$ cat src/rtl/alu_result_fifo.sv
// rtl/alu_result_fifo.sv - tagged ALU result merge FIFO with sticky overflow/illegal status (optional drop counter: ALU_RESULT_FIFO_DROP_CNT_EN)
module alu_result_fifo #(
  parameter int DEPTH           = 8,
  parameter int ADDR_WIDTH      = 3,
  parameter int Arith_Out_WIDTH = 32,
  parameter int Logic_Out_WIDTH = 16,
  parameter int CMP_Out_WIDTH   = 2,
  parameter int Shift_Out_WIDTH = 17
) (
  input  logic                       CLK,
  input  logic                       RST,
  input  logic [Arith_Out_WIDTH-1:0] Arith_OUT,
  input  logic [Logic_Out_WIDTH-1:0] Logic_OUT,
  input  logic [CMP_Out_WIDTH-1:0]   CMP_OUT,
  input  logic [Shift_Out_WIDTH-1:0] SHIFT_OUT,
  input  logic                       Arith_Flag,
  input  logic                       Logic_Flag,
  input  logic                       CMP_Flag,
  input  logic                       SHIFT_Flag,
  input  logic                       CLR,
  output logic [Arith_Out_WIDTH-1:0] RES_DATA,
  output logic [1:0]                 RES_TAG,
  output logic                       RES_VALID,
  input  logic                       RES_READY,
  output logic [ADDR_WIDTH:0]        FIFO_COUNT,
  output logic                       FULL,
  output logic                       OVF,
  output logic                       ILLEGAL
`ifdef ALU_RESULT_FIFO_DROP_CNT_EN
  ,
  output logic [7:0]                 DROP_CNT
`endif
);

  // Each entry holds the tag in the top two bits above the formatted data.
  localparam int WORD_W = Arith_Out_WIDTH + 2;
  localparam logic [ADDR_WIDTH:0]   DEPTH_C = (ADDR_WIDTH+1)'(DEPTH);
  localparam logic [ADDR_WIDTH:0]   CNT_ONE = (ADDR_WIDTH+1)'(1);
  localparam logic [ADDR_WIDTH-1:0] PTR_ONE = ADDR_WIDTH'(1);

  logic [WORD_W-1:0]     mem_q [DEPTH];
  logic [ADDR_WIDTH-1:0] wr_ptr_q, wr_ptr_d;
  logic [ADDR_WIDTH-1:0] rd_ptr_q, rd_ptr_d;
  logic [ADDR_WIDTH:0]   count_q, count_d;
  logic                  ovf_q, ovf_d;
  logic                  illegal_q, illegal_d;

  logic [2:0]            flag_cnt;
  logic                  push_req;
  logic                  illegal_evt;
  logic                  full;
  logic                  pop;
  logic                  push_ok;
  logic                  drop_evt;
  logic [WORD_W-1:0]     in_word;
  logic [WORD_W-1:0]     head_word;

  // Classify the flag pattern and format the incoming result into a tagged word.
  always_comb begin
    flag_cnt    = 3'(Arith_Flag) + 3'(Logic_Flag) + 3'(CMP_Flag) + 3'(SHIFT_Flag);
    push_req    = (flag_cnt == 3'd1);
    illegal_evt = (flag_cnt >= 3'd2);
    in_word     = '0;
    if (Arith_Flag) begin
      in_word = {2'b00, Arith_OUT};
    end else if (Logic_Flag) begin
      in_word = {2'b01, {(Arith_Out_WIDTH-Logic_Out_WIDTH){1'b0}}, Logic_OUT};
    end else if (CMP_Flag) begin
      in_word = {2'b10, {(Arith_Out_WIDTH-CMP_Out_WIDTH){1'b0}}, CMP_OUT};
    end else if (SHIFT_Flag) begin
      in_word = {2'b11, {(Arith_Out_WIDTH-Shift_Out_WIDTH){1'b0}}, SHIFT_OUT};
    end
  end

  // Push/pop decisions; a full FIFO still accepts a push when the head leaves on the same edge.
  always_comb begin
    full     = (count_q == DEPTH_C);
    pop      = (count_q != '0) && RES_READY;
    push_ok  = push_req && (!full || pop);
    drop_evt = push_req && full && !pop;

    wr_ptr_d = push_ok ? wr_ptr_q + PTR_ONE : wr_ptr_q;
    rd_ptr_d = pop     ? rd_ptr_q + PTR_ONE : rd_ptr_q;
    count_d  = count_q;
    if (push_ok && !pop) begin
      count_d = count_q + CNT_ONE;
    end else if (pop && !push_ok) begin
      count_d = count_q - CNT_ONE;
    end

    // A new event on the clear edge wins over the clear.
    ovf_d     = (CLR ? 1'b0 : ovf_q) | drop_evt;
    illegal_d = (CLR ? 1'b0 : illegal_q) | illegal_evt;
  end

  // Storage carries no reset; the output mux hides stale contents while empty.
  always_ff @(posedge CLK) begin
    if (push_ok) begin
      mem_q[wr_ptr_q] <= in_word;
    end
  end

  // Pointer, occupancy and sticky status registers.
  always_ff @(posedge CLK or negedge RST) begin
    if (!RST) begin
      wr_ptr_q  <= '0;
      rd_ptr_q  <= '0;
      count_q   <= '0;
      ovf_q     <= 1'b0;
      illegal_q <= 1'b0;
    end else begin
      wr_ptr_q  <= wr_ptr_d;
      rd_ptr_q  <= rd_ptr_d;
      count_q   <= count_d;
      ovf_q     <= ovf_d;
      illegal_q <= illegal_d;
    end
  end

  // Head presentation; forced to zero while empty so reset never exposes X.
  always_comb begin
    head_word  = mem_q[rd_ptr_q];
    RES_VALID  = (count_q != '0);
    RES_DATA   = RES_VALID ? head_word[Arith_Out_WIDTH-1:0] : '0;
    RES_TAG    = RES_VALID ? head_word[WORD_W-1:Arith_Out_WIDTH] : 2'b00;
    FIFO_COUNT = count_q;
    FULL       = full;
    OVF        = ovf_q;
    ILLEGAL    = illegal_q;
  end

`ifdef ALU_RESULT_FIFO_DROP_CNT_EN
  logic [7:0] drop_cnt_q, drop_cnt_d;

  // Saturating count of dropped words; a drop on the clear edge restarts it at one.
  always_comb begin
    drop_cnt_d = drop_cnt_q;
    if (CLR) begin
      drop_cnt_d = drop_evt ? 8'd1 : 8'd0;
    end else if (drop_evt && (drop_cnt_q != 8'hFF)) begin
      drop_cnt_d = drop_cnt_q + 8'd1;
    end
  end

  // Drop counter register.
  always_ff @(posedge CLK or negedge RST) begin
    if (!RST) begin
      drop_cnt_q <= 8'd0;
    end else begin
      drop_cnt_q <= drop_cnt_d;
    end
  end

  assign DROP_CNT = drop_cnt_q;
`endif

endmodule

$ cat config.mk
export PLATFORM = asap7
export DESIGN_NAME = alu_result_fifo
export DESIGN_NICKNAME = d
export VERILOG_FILES = /design/src/rtl/alu_result_fifo.sv
export SDC_FILE = /design/constraint.sdc
export NUM_CORES = 1
export LEC_CHECK = 0
export ABC_AREA = 1
export ABC_CLOCK_PERIOD_IN_PS = 1760
export BUFFER_PORTS_ARGS = -buffer_cell BUFx2_ASAP7_75t_R
export CAP_MARGIN = 0
export CORE_ASPECT_RATIO = 1.1
export CORE_MARGIN = 1
export CORE_UTILIZATION = 60
export CORNER = WC
export DETAILED_ROUTE_END_ITERATION = 7
export PLACE_DENSITY = 0.78
export SLEW_MARGIN = 10
export SYNTH_ARGS = -nofsm -noshare
export SYNTH_HDL_FRONTEND = slang
export SYNTH_SLANG_ARGS = --single-unit
$ cat constraint.sdc
# times in ps, capacitances in fF
create_clock -name CLK -period 1760 [get_ports CLK]
set_input_delay 264 -clock CLK [delete_from_list [all_inputs] [get_ports CLK]]
set_output_delay 264 -clock CLK [all_outputs]
set_load 2 [all_outputs]
==> impl_metrics.yaml, run 1 <==
placement:
  dp_slack_ps: 731
  io_buffers: 116
  placed_area_um2: 217
  place_inst: 1830
  gp_congestion: 0.569
  dp_hpwl_mm: 2.75
global_routing:
  grt_max_degree: 71
  grt_pass1_vias: 13627
  grt_pass1_wl_mm: 7.05
  overflow: 0
  grt_usage_pct: 12.4
setup_path:
  crit_family: "buffers and inverters"
  cp.required_ps: 1496
  ff2ff_path_depth: 5
  critPathSlowestCell: "NOR2x1"
  worstSetupEndpointType: "output pin"
  r2r_start: "wr_ptr_q[2]"
  cp.buffers_inverters: 3
  crit_chain: "BUFx5, NOR2x1, BUFx5, NAND2x1, AND3x1, AOI221x1, BUFx2"
  cp.arrival_ps: 815
  criticalPathCategory: "reg2out"
  reg2reg_to: "mem_q[0][12]"
  critPathMaxFanout: 70
  worst_setup_path_start_kind: "flop"
  reg2reg_slack_ps: 1032
  path_common_cell: "BUFx5"
  slowest_delay_ps: 138
sta:
  fin_ws_ps: 681
  rsz0062_at_grt: "false"
  min_period_ps: 1079
  max_freq_mhz: 927
  fin_skew_ps: 10.2
  slew_headroom_pct: 12.7
  hold_violations: 0
  timing.hold.ws_ps: 83.1
  worstMarginPinSlew_ps: 279
  min_period_over_period_pct: 61.3
  final_max_slew_viol_count: 0
  setup-tns-final_ps: 0
  setup_viol: 0
pwr:
  p_int_uw: 511
  ir_worst_vdd_mv: 1.29
  pwr-share-seq_pct: 38.5
  switching_power_uw: 331
  p_leak_nw: 2320
  pwr-share-comb_pct: 47.7
  p_clk_share_pct: 13.8
  p_per_area_mw_per_mm2: 3740
  power_uw: 845
  sw_frac_of_total_pct: 39.2
yosys:
  synth-seq-cells: 284
  yosysUniqueCellTypes: 36
  avgSynthCellArea_um2: 0.128
  synth_area_um2: 214
  synthCells: 1675
  ys.flop_type: "DFFHQNx1"
  ys_warn_count: 1
  seq_area_frac_synth_pct: 39.1
  ys_async_sr_fraction_pct: 4.23
cells_and_area:
  final_cell_area_um2: 226
  antennaDiodeCount: 0
  fin_util_pct: 63.7
  fillerInstances: 1820
  instances_no_fill: 1893
  final_nets: 1800
  area_growth_pct: 5.26
  layout-drive-gt1-share_pct: 14.7
floorplan:
  fp.dieW_um: 20.0
  rows: 73
  fp.dieArea_um2: 437
  core_um2: 354
  num_io_pins: 117
  die_y_um: 21.8
  start_util_pct: 60.5
clock_tree:
  cts_resized: 0
  cts_buffers: 35
  cts_root_buffer: "BUFx4"
  clock_latency_ps: 140
  cts_htree_levels: 2
  cts_hold_buffers: 0
  cts.sinks: 284
  cts_buffer_depth: 3
  cts_tree: "built"
  cts.clk_slew.worst_paths_ps: 23
  cts_setup_buffers: 0
routing:
  drc: 0
  drt_iter0_drc: 252
  firstDrtPassIters: 3
  vias: 14605
  wl_per_cell_um: 2.38
  drt-total-wl_mm: 4.50
  ant_nets: 0
  via_per_inst: 7.72
min_path:
  min_from: "ILLEGAL"
  hold_end: "ILLEGAL"
  hold_class: "reg2reg"
  hold_path_depth: 1
status:
  status: "completed"
run:
  maxCapViolations: 0
cell usage after synthesis (3+ instances only):
library cell	instances	area share, %
OAI21x1	318	17
DFFHQNx1	272	37
INVx1	265	5.4
AO21x1	248	10
NOR2x1	125	5.1
BUFx2	90	3.1
NAND2x1	79	3.2
AOI221x1	72	6.9
BUFx3	33	1.3
OR3x1	28	1.1
AOI21x1	26	1.4
AND3x1	20	0.82
AND2x2	19	0.78
BUFx4f	12	0.65
DFFASRHQNx1	12	2.1
BUFx6f	9	0.61
NAND2x2	7	0.48
XOR2x2	7	0.52
AND4x1	4	0.19
AO221x1	4	0.27
OA21x2	4	0.19
OR2x2	3	0.12
power by group through the flow:
stage | Sequential, mW | Combinational (mW) | Clock [mW]
after detailed placement | 0.331 | 0.401 | 0
final | 0.326 | 0.403 | 0.116
after global placement | 0.330 | 0.397 | 0
after CTS | 0.326 | 0.402 | 0.116
after floorplan | 0.324 | 0.347 | 0
after global routing | 0.330 | 0.425 | 0.122
state kept, by name (all words and copies together) (netlist names):
| signal | cells |
|---|---|
| FIFO_COUNT | 4 |
| ILLEGAL | 1 |
| OVF | 1 |
| mem_q | 272 |
| rd_ptr_q | 3 |
| wr_ptr_q | 3 |
layer usage:
layer  GRT usage [%]  wire length (um)  share of wire, %  vias up
M1                 -                 -                 -     5603
M2              28.8              1620                36     7941
M3              26.2              2220                49      957
M4              3.01               564                13      104
M5              2.23                94               2.1        0
M6                 0                 0                 0        0
M7                 0                 0                 0        -
how the worst max path moves through the flow:
| stage | slack [ps] | from | endpoint | cells past startpoint |
|---|---|---|---|---|
| global placement | 752 | Arith_Flag | mem_q[5][1] | 11 |
| finish | 681 | rd_ptr_q[0] | RES_DATA[15] | 7 |
| floorplan | 917 | Arith_Flag | FIFO_COUNT[2] | 13 |
| detailed placement | 731 | Arith_Flag | mem_q[5][1] | 11 |
| global route | 648 | rd_ptr_q[0] | RES_DATA[29] | 7 |
| CTS | 684 | rd_ptr_q[1] | RES_DATA[6] | 8 |
cell type report:
class / count / area [um^2] / share of cell area [%]
Inverter: 268 / 11.9 / 5.26
Clock inverter: 3 / 0.219 / 0.0969
Sequential cell: 284 / 83.9 / 37.2
Timing Repair Buffer: 147 / 11.2 / 4.96
Tie cell: 12 / 0.525 / 0.233
Multi-Input combinational cell: 975 / 106 / 46.9
Clock buffer: 58 / 7.87 / 3.49
Tap cell: 146 / 4.26 / 1.89
cells by family (layout without fill, tap and decap cells):
logic type | after synthesis | count (layout) | share of synthesized area, %
buf+inv | 415 | 476 | 11.5
simple gates | 290 | 290 | 12.3
fa+ha+maj | 2 | 2 | 0.190
compound gates | 676 | 676 | 36.4
xor+xnor | 7 | 7 | 0.524
flops | 284 | 284 | 39.1
other cells | 1 | 12 | 0.0204
cell usage in the layout (no fill, tap or decap), drive strengths merged, types with 7 or more instances in the layout:
master,instances
OAI21,318
DFFHQN,272
INV,271
AO21,248
BUF,205
NOR2,126
NAND2,86
AOI221,72
OR3,28
AOI21,26
AND3,20
AND2,20
DFFASRHQN,12
TIEHI,12
XOR2,7
Note: power is estimated with default switching activity, not from simulation.
==> run 2: changes to the inputs <==
--- a/config.mk
+++ b/config.mk
@@ -6,15 +6,15 @@
 export NUM_CORES = 1
 export LEC_CHECK = 0
 export ABC_AREA = 1
-export ABC_CLOCK_PERIOD_IN_PS = 1760
+export ABC_CLOCK_PERIOD_IN_PS = 867
 export BUFFER_PORTS_ARGS = -buffer_cell BUFx2_ASAP7_75t_R
 export CAP_MARGIN = 0
 export CORE_ASPECT_RATIO = 1.1
 export CORE_MARGIN = 1
-export CORE_UTILIZATION = 60
+export CORE_UTILIZATION = 55
 export CORNER = WC
 export DETAILED_ROUTE_END_ITERATION = 7
-export PLACE_DENSITY = 0.78
+export PLACE_DENSITY = 0.75
 export SLEW_MARGIN = 10
 export SYNTH_ARGS = -nofsm -noshare
 export SYNTH_HDL_FRONTEND = slang
==> constraint.sdc (replaced) <==
# times in ps, capacitances in fF
create_clock -name CLK -period 867 [get_ports CLK]
set_input_delay 130.05 -clock CLK [delete_from_list [all_inputs] [get_ports CLK]]
set_output_delay 130.05 -clock CLK [all_outputs]
set_load 2 [all_outputs]
==> run 2 against run 1 <==
  * Register-to-register slack worse by 740 ps
  * Cell area rose by 0.87%
  * Sequential share of layout area decreased by 0.32 points
  * Highest routed layer unchanged
  * Largest cell class unchanged
  * Count of clock-buffer cells in the layout unchanged
  * Die area up 8.2%
  * Critical path type unchanged
==> impl_metrics.yaml, run 2 (synthesis gave the netlist of run 1 again) <==
floorplan:
  fp.dieArea_um2: 473
  core_um2: 386
  die_y_um: 22.7
  fp.dieW_um: 20.8
  rows: 76
  num_io_pins: 117
  start_util_pct: 55.6
setup_path:
  worst_setup_path_start_kind: "flop"
  crit_chain: "INVx3, BUFx5, AO21x1, AO21x1, AOI221x1, BUFx2"
  worstSetupEndpointType: "output pin"
  reg2reg_slack_ps: 293
  cp.arrival_ps: 682
  path_common_cell: "AO21x1"
  criticalPathCategory: "reg2out"
  cp.required_ps: 737
  critPathSlowestCell: "DFFASRHQNx1"
  critPathMaxFanout: 31
  r2r_start: "wr_ptr_q[2]"
  slowest_delay_ps: 174
  ff2ff_path_depth: 6
  reg2reg_to: "mem_q[1][23]"
cells_and_area:
  final_nets: 1815
  largest_reg_flops: 272
  antennaDiodeCount: 0
  layout_commonest_cell: "OAI21x1"
  layout-drive-gt1-share_pct: 15.3
  area_growth_pct: 6.17
  fillerInstances: 2048
  final_cell_mix: "OAI21x1 (318), DFFHQNx1 (272), INVx1 (262)"
  instances_no_fill: 1912
  seqCellArea_um2: 83.9
  multi_input_area_um2: 106
  top_register: "mem_q"
pwr:
  p_leak_nw: 2360
  p_clk_share_pct: 14.4
  sw_frac_of_total_pct: 39.0
  pwr-share-comb_pct: 47.1
  p_int_mw: 1.05
  switching_power_uw: 672
  p_per_area_mw_per_mm2: 7570
  pwr-share-seq_pct: 38.5
  ir_worst_vdd_mv: 2.42
sta:
  max_freq_mhz: 1230
  fin_skew_ps: 10.1
  rsz0062_at_grt: "false"
  setup-tns-final_ps: 0
  slew_headroom_pct: 15.0
  min_period_over_period_pct: 93.7
  worstMarginPinSlew_ps: 272
  min_period_ps: 812
  final_max_slew_viol_count: 0
  setup_viol: 0
  timing.hold.ws_ps: 19.6
  hold_violations: 0
routing:
  firstDrtPassIters: 4
  drt-total-wl_mm: 4.51
  drc: 0
  wl_m2_mm: 1.65
  wl_per_cell_um: 2.36
  ant_nets: 0
  drt_iter0_drc: 169
  route.m3.wl_mm: 2.32
  wl_m4_um: 451
  via_per_inst: 7.66
  vias: 14645
clock_tree:
  cts_setup_buffers: 0
  cts_root_buffer: "BUFx4"
  cts_buffers: 36
  cts_buffer_depth: 3
  cts.clk_slew.worst_paths_ps: 24
  cts_htree_levels: 2
  clock_latency_ps: 140
  cts_tree: "built"
  cts.sinks: 284
run:
  maxCapViolations: 0
placement:
  place_inst: 1850
  io_buffers: 116
  gp_congestion: 0.558
  dp_hpwl_mm: 2.94
status:
  status: "completed"
min_path:
  hold_class: "in2async"
global_routing:
  grt_usage_pct: 11.6
  grt_max_degree: 78
  grt_pass1_wl_mm: 7.08
  overflow: 0
  grt_pass1_vias: 13640
==> run 2: changes by cell type in the layout (fill, tap and decap cells not counted), moves of 2 or more <==
cell    previous run  this run
BUFx6f             2         5
BUFx8             30        32
BUFx4f             7         9
BUFx2            148       152
BUFx3              7         9
==> run 2: critical path: cells and delay by family, from the launching register on <==
family,cells,cell delay (ps)
AO/OA/AOI/OAI,3,108
buffers and inverters,3,251
flip-flops,1,174
==> run 2: power by group through the flow <==
stage          Sequential [mW]  Combinational (mW)  Clock [mW]
2_1_floorplan            0.656               0.704           0
3_3_place_gp             0.673               0.804           0
3_5_place_dp             0.675               0.813           0
4_1_cts                  0.664               0.816       0.248
5_1_grt                  0.672               0.857       0.259
6_report                 0.664               0.812       0.247
==> run 2: through the flow <==
stage          util (%)  setup slack, ps  instance area (um^2)  power, mW
2_1_floorplan         -              157                   215       1.36
3_3_place_gp       56.8              144                   219       1.48
3_5_place_dp       56.8              136                   219       1.49
4_1_cts            59.0             23.3                   228       1.73
5_1_grt            59.0             22.6                   228       1.79
6_report           59.0             54.6                   228       1.72
==> run 2: cell type report <==
class	instances	share of cell area (%)
clock inverters	2	0.0640
repair buffers	161	5.49
flip-flops and latches	284	36.8
multi-input cells	975	46.5
tie cells	12	0.231
well taps	152	1.95
inverters	268	5.22
clock buffers	58	3.69
==> run 2: what timing repair did <==
item | 4_1_cts | 5_1_grt
setup endpoints to repair | 0 | 6
endpoints found under the hold margin | 13 | 0
hold buffers | 2 | 0
gates resized for setup | 0 | 1
==> run 2: worst max-delay path by stage <==
stage,startpoint,slack (ps),to,depth (start not counted)
after global placement,Logic_Flag,144,mem_q[4][6],11
after global routing,rd_ptr_q[1],23,RES_DATA[29],6
after detailed placement,Logic_Flag,136,mem_q[0][21],11
after CTS,rd_ptr_q[1],23,RES_DATA[28],6
final,rd_ptr_q[1],55,RES_DATA[28],6
after floorplan,Arith_Flag,157,FIFO_COUNT[2],13
==> run 2: metal layers <==
layer  global-route usage, %  vias to the layer above  part of all wire [%]
M5                      1.89                        0                   1.9
M2                      26.5                     8126                    37
M6                         0                        0                     0
M3                      25.3                      810                    51
M4                      2.41                       79                    10
M1                         -                     5630                     -
M7                         0                        -                     0
==> run 3: changes to the inputs <==
--- a/config.mk
+++ b/config.mk
@@ -11,10 +11,10 @@
 export CAP_MARGIN = 0
 export CORE_ASPECT_RATIO = 1.1
 export CORE_MARGIN = 1
-export CORE_UTILIZATION = 55
+export CORE_UTILIZATION = 50
 export CORNER = WC
 export DETAILED_ROUTE_END_ITERATION = 7
-export PLACE_DENSITY = 0.75
+export PLACE_DENSITY = 0.7
 export SLEW_MARGIN = 10
 export SYNTH_ARGS = -nofsm -noshare
 export SYNTH_HDL_FRONTEND = slang
==> run 3 against run 2 <==
  * Global-route usage down 1.0 points
  * Utilization down 6.1 points
  * Die area up 9.1%
  * Highest routed layer unchanged
  * Routed wire length up 2.1%
  * Largest power group unchanged
  * Worst setup slack worse by 11 ps
  * Non-clock buffer count down 4
  * Clock skew up 0.24 ps
  * Sequential share of layout area up 0.36 points
==> impl_metrics.yaml, run 3 (synthesis gave the netlist of run 1 again) <==
status:
  status: "completed"
floorplan:
  core_um2: 426
  fp.dieArea_um2: 516
  fp.dieW_um: 21.7
  die_y_um: 23.7
  rows: 80
  num_io_pins: 117
  start_util_pct: 50.4
sta:
  final_max_slew_viol_count: 0
  rsz0062_at_grt: "false"
  fin_skew_ps: 10.4
  setup-tns-final_ps: 0
  max_freq_mhz: 1220
  min_period_over_period_pct: 94.9
  worstMarginPinSlew_ps: 276
  hold_violations: 0
  setup_viol: 0
  min_period_ps: 823
  timing.hold.ws_ps: 11.2
  slew_headroom_pct: 13.7
routing:
  firstDrtPassIters: 4
  via_per_inst: 7.70
  route.m3.wl_mm: 2.28
  drt-total-wl_mm: 4.61
  wl_m4_um: 459
  ant_nets: 0
  vias: 14508
  wl_per_cell_um: 2.44
  drt_iter0_drc: 254
  wl_m2_mm: 1.81
  drc: 0
cells_and_area:
  final_cell_area_um2: 225
  final_cell_mix: "OAI21x1 (318), DFFHQNx1 (272), INVx1 (262)"
  area_growth_pct: 5.15
  instances_no_fill: 1885
  layout_commonest_cell: "OAI21x1"
  final_nets: 1792
  largest_reg_flops: 272
  antennaDiodeCount: 0
  top_register: "mem_q"
  layout-drive-gt1-share_pct: 13.6
setup_path:
  criticalPathCategory: "reg2out"
  cp.arrival_ps: 693
  crit_chain: "INVx2, BUFx6f, AO21x1, AO21x1, AND4x1, NOR2x1, BUFx2"
  ff2ff_path_depth: 4
  slowest_delay_ps: 162
  critPathSlowestCell: "DFFASRHQNx1"
  reg2reg_slack_ps: 299
  worst_setup_path_start_kind: "flop"
  reg2reg_to: "mem_q[7][20]"
  cp.required_ps: 737
  critPathMaxFanout: 42
  path_common_cell: "AO21x1"
  worstSetupEndpointType: "output pin"
  r2r_start: "wr_ptr_q[2]"
clock_tree:
  cts_resized: 0
  cts_hold_buffers: 0
  clock_latency_ps: 121
  cts_root_buffer: "BUFx8"
  cts_buffer_depth: 3
  cts_tree: "built"
  cts_buffers: 17
  cts.clk_slew.worst_paths_ps: 25
  cts_setup_buffers: 0
  cts.sinks: 284
  cts_htree_levels: 1
pwr:
  p_leak_nw: 2340
  sw_frac_of_total_pct: 39.5
  p_clk_share_pct: 12.8
  pwr-share-seq_pct: 39.0
  ir_worst_vdd_mv: 3.30
  switching_power_uw: 670
  pwr-share-comb_pct: 48.1
  p_per_area_mw_per_mm2: 7530
  p_int_mw: 1.02
global_routing:
  grt_usage_pct: 10.6
  grt_pass1_wl_mm: 7.07
  grt_max_degree: 78
  overflow: 0
  grt_pass1_vias: 13229
placement:
  gp_congestion: 0.552
  placed_area_um2: 219
  io_buffers: 116
  dp_hpwl_mm: 2.90
  place_inst: 1856
min_path:
  hold_class: "in2async"
run:
  maxCapViolations: 0
==> run 3: cell types whose count changed in the layout (fill, tap and decap cells not counted), moves of 2 or more <==
cell / previous run / this run
BUFx16f: 0 / 14
BUFx10: 0 / 2
BUFx4f: 9 / 3
BUFx4: 5 / 0
BUFx2: 152 / 136
BUFx3: 9 / 14
BUFx8: 32 / 3
==> run 3: worst max-delay path: cells and delay by family, from the launching register on <==
kind            cells  cell delay [ps]
buf+inv             3              252
flops               1              162
simple gates        2               69
compound gates      2               69
==> run 3: worst max path at each step <==
stage                           start       endpoint  slack [ps]
after global routing      rd_ptr_q[1]   RES_DATA[13]          31
after CTS                 rd_ptr_q[1]   RES_DATA[13]          57
after global placement     Logic_Flag   mem_q[6][15]         129
after detailed placement   Logic_Flag   mem_q[6][20]         123
after floorplan            Arith_Flag  FIFO_COUNT[2]         157
final                     rd_ptr_q[1]   RES_DATA[10]          44
==> run 3: per-layer routing <==
metal | track usage (%) | share of wire (%) | up-vias
M1 | - | - | 5572
M2 | 25.8 | 39 | 8090
M3 | 22.3 | 49 | 786
M4 | 2.08 | 10 | 60
M5 | 1.16 | 1.2 | 0
M6 | 0 | 0 | 0
M7 | 0 | 0 | -
==> run 3: layout make-up <==
class                   instances  area (um^2)
fillers                      2211          200
repair buffers                157         12.3
clock inverters                 2        0.146
well taps                     160         4.67
flip-flops and latches        284         83.9
clock buffers                  27         6.14
inverters                     268         11.9
multi-input cells             975          106
tie cells                      12        0.525
==> run 3: power groups by stage <==
stage | Clock [mW] | Sequential, mW | Combinational [mW]
finish | 0.218 | 0.663 | 0.817
CTS | 0.219 | 0.664 | 0.821
floorplan | 0 | 0.656 | 0.704
detailed placement | 0 | 0.674 | 0.819
global placement | 0 | 0.673 | 0.811
global route | 0.229 | 0.671 | 0.864
==> run 3: stage by stage <==
| step | util [%] | total power [mW] | setup WS, ps |
|---|---|---|---|
| after global routing | 53.0 | 1.76 | 31.0 |
| after detailed placement | 51.5 | 1.49 | 123 |
| after floorplan | - | 1.36 | 157 |
| final | 53.0 | 1.70 | 44.1 |
| after global placement | 51.5 | 1.48 | 129 |
| after CTS | 53.0 | 1.70 | 56.7 |
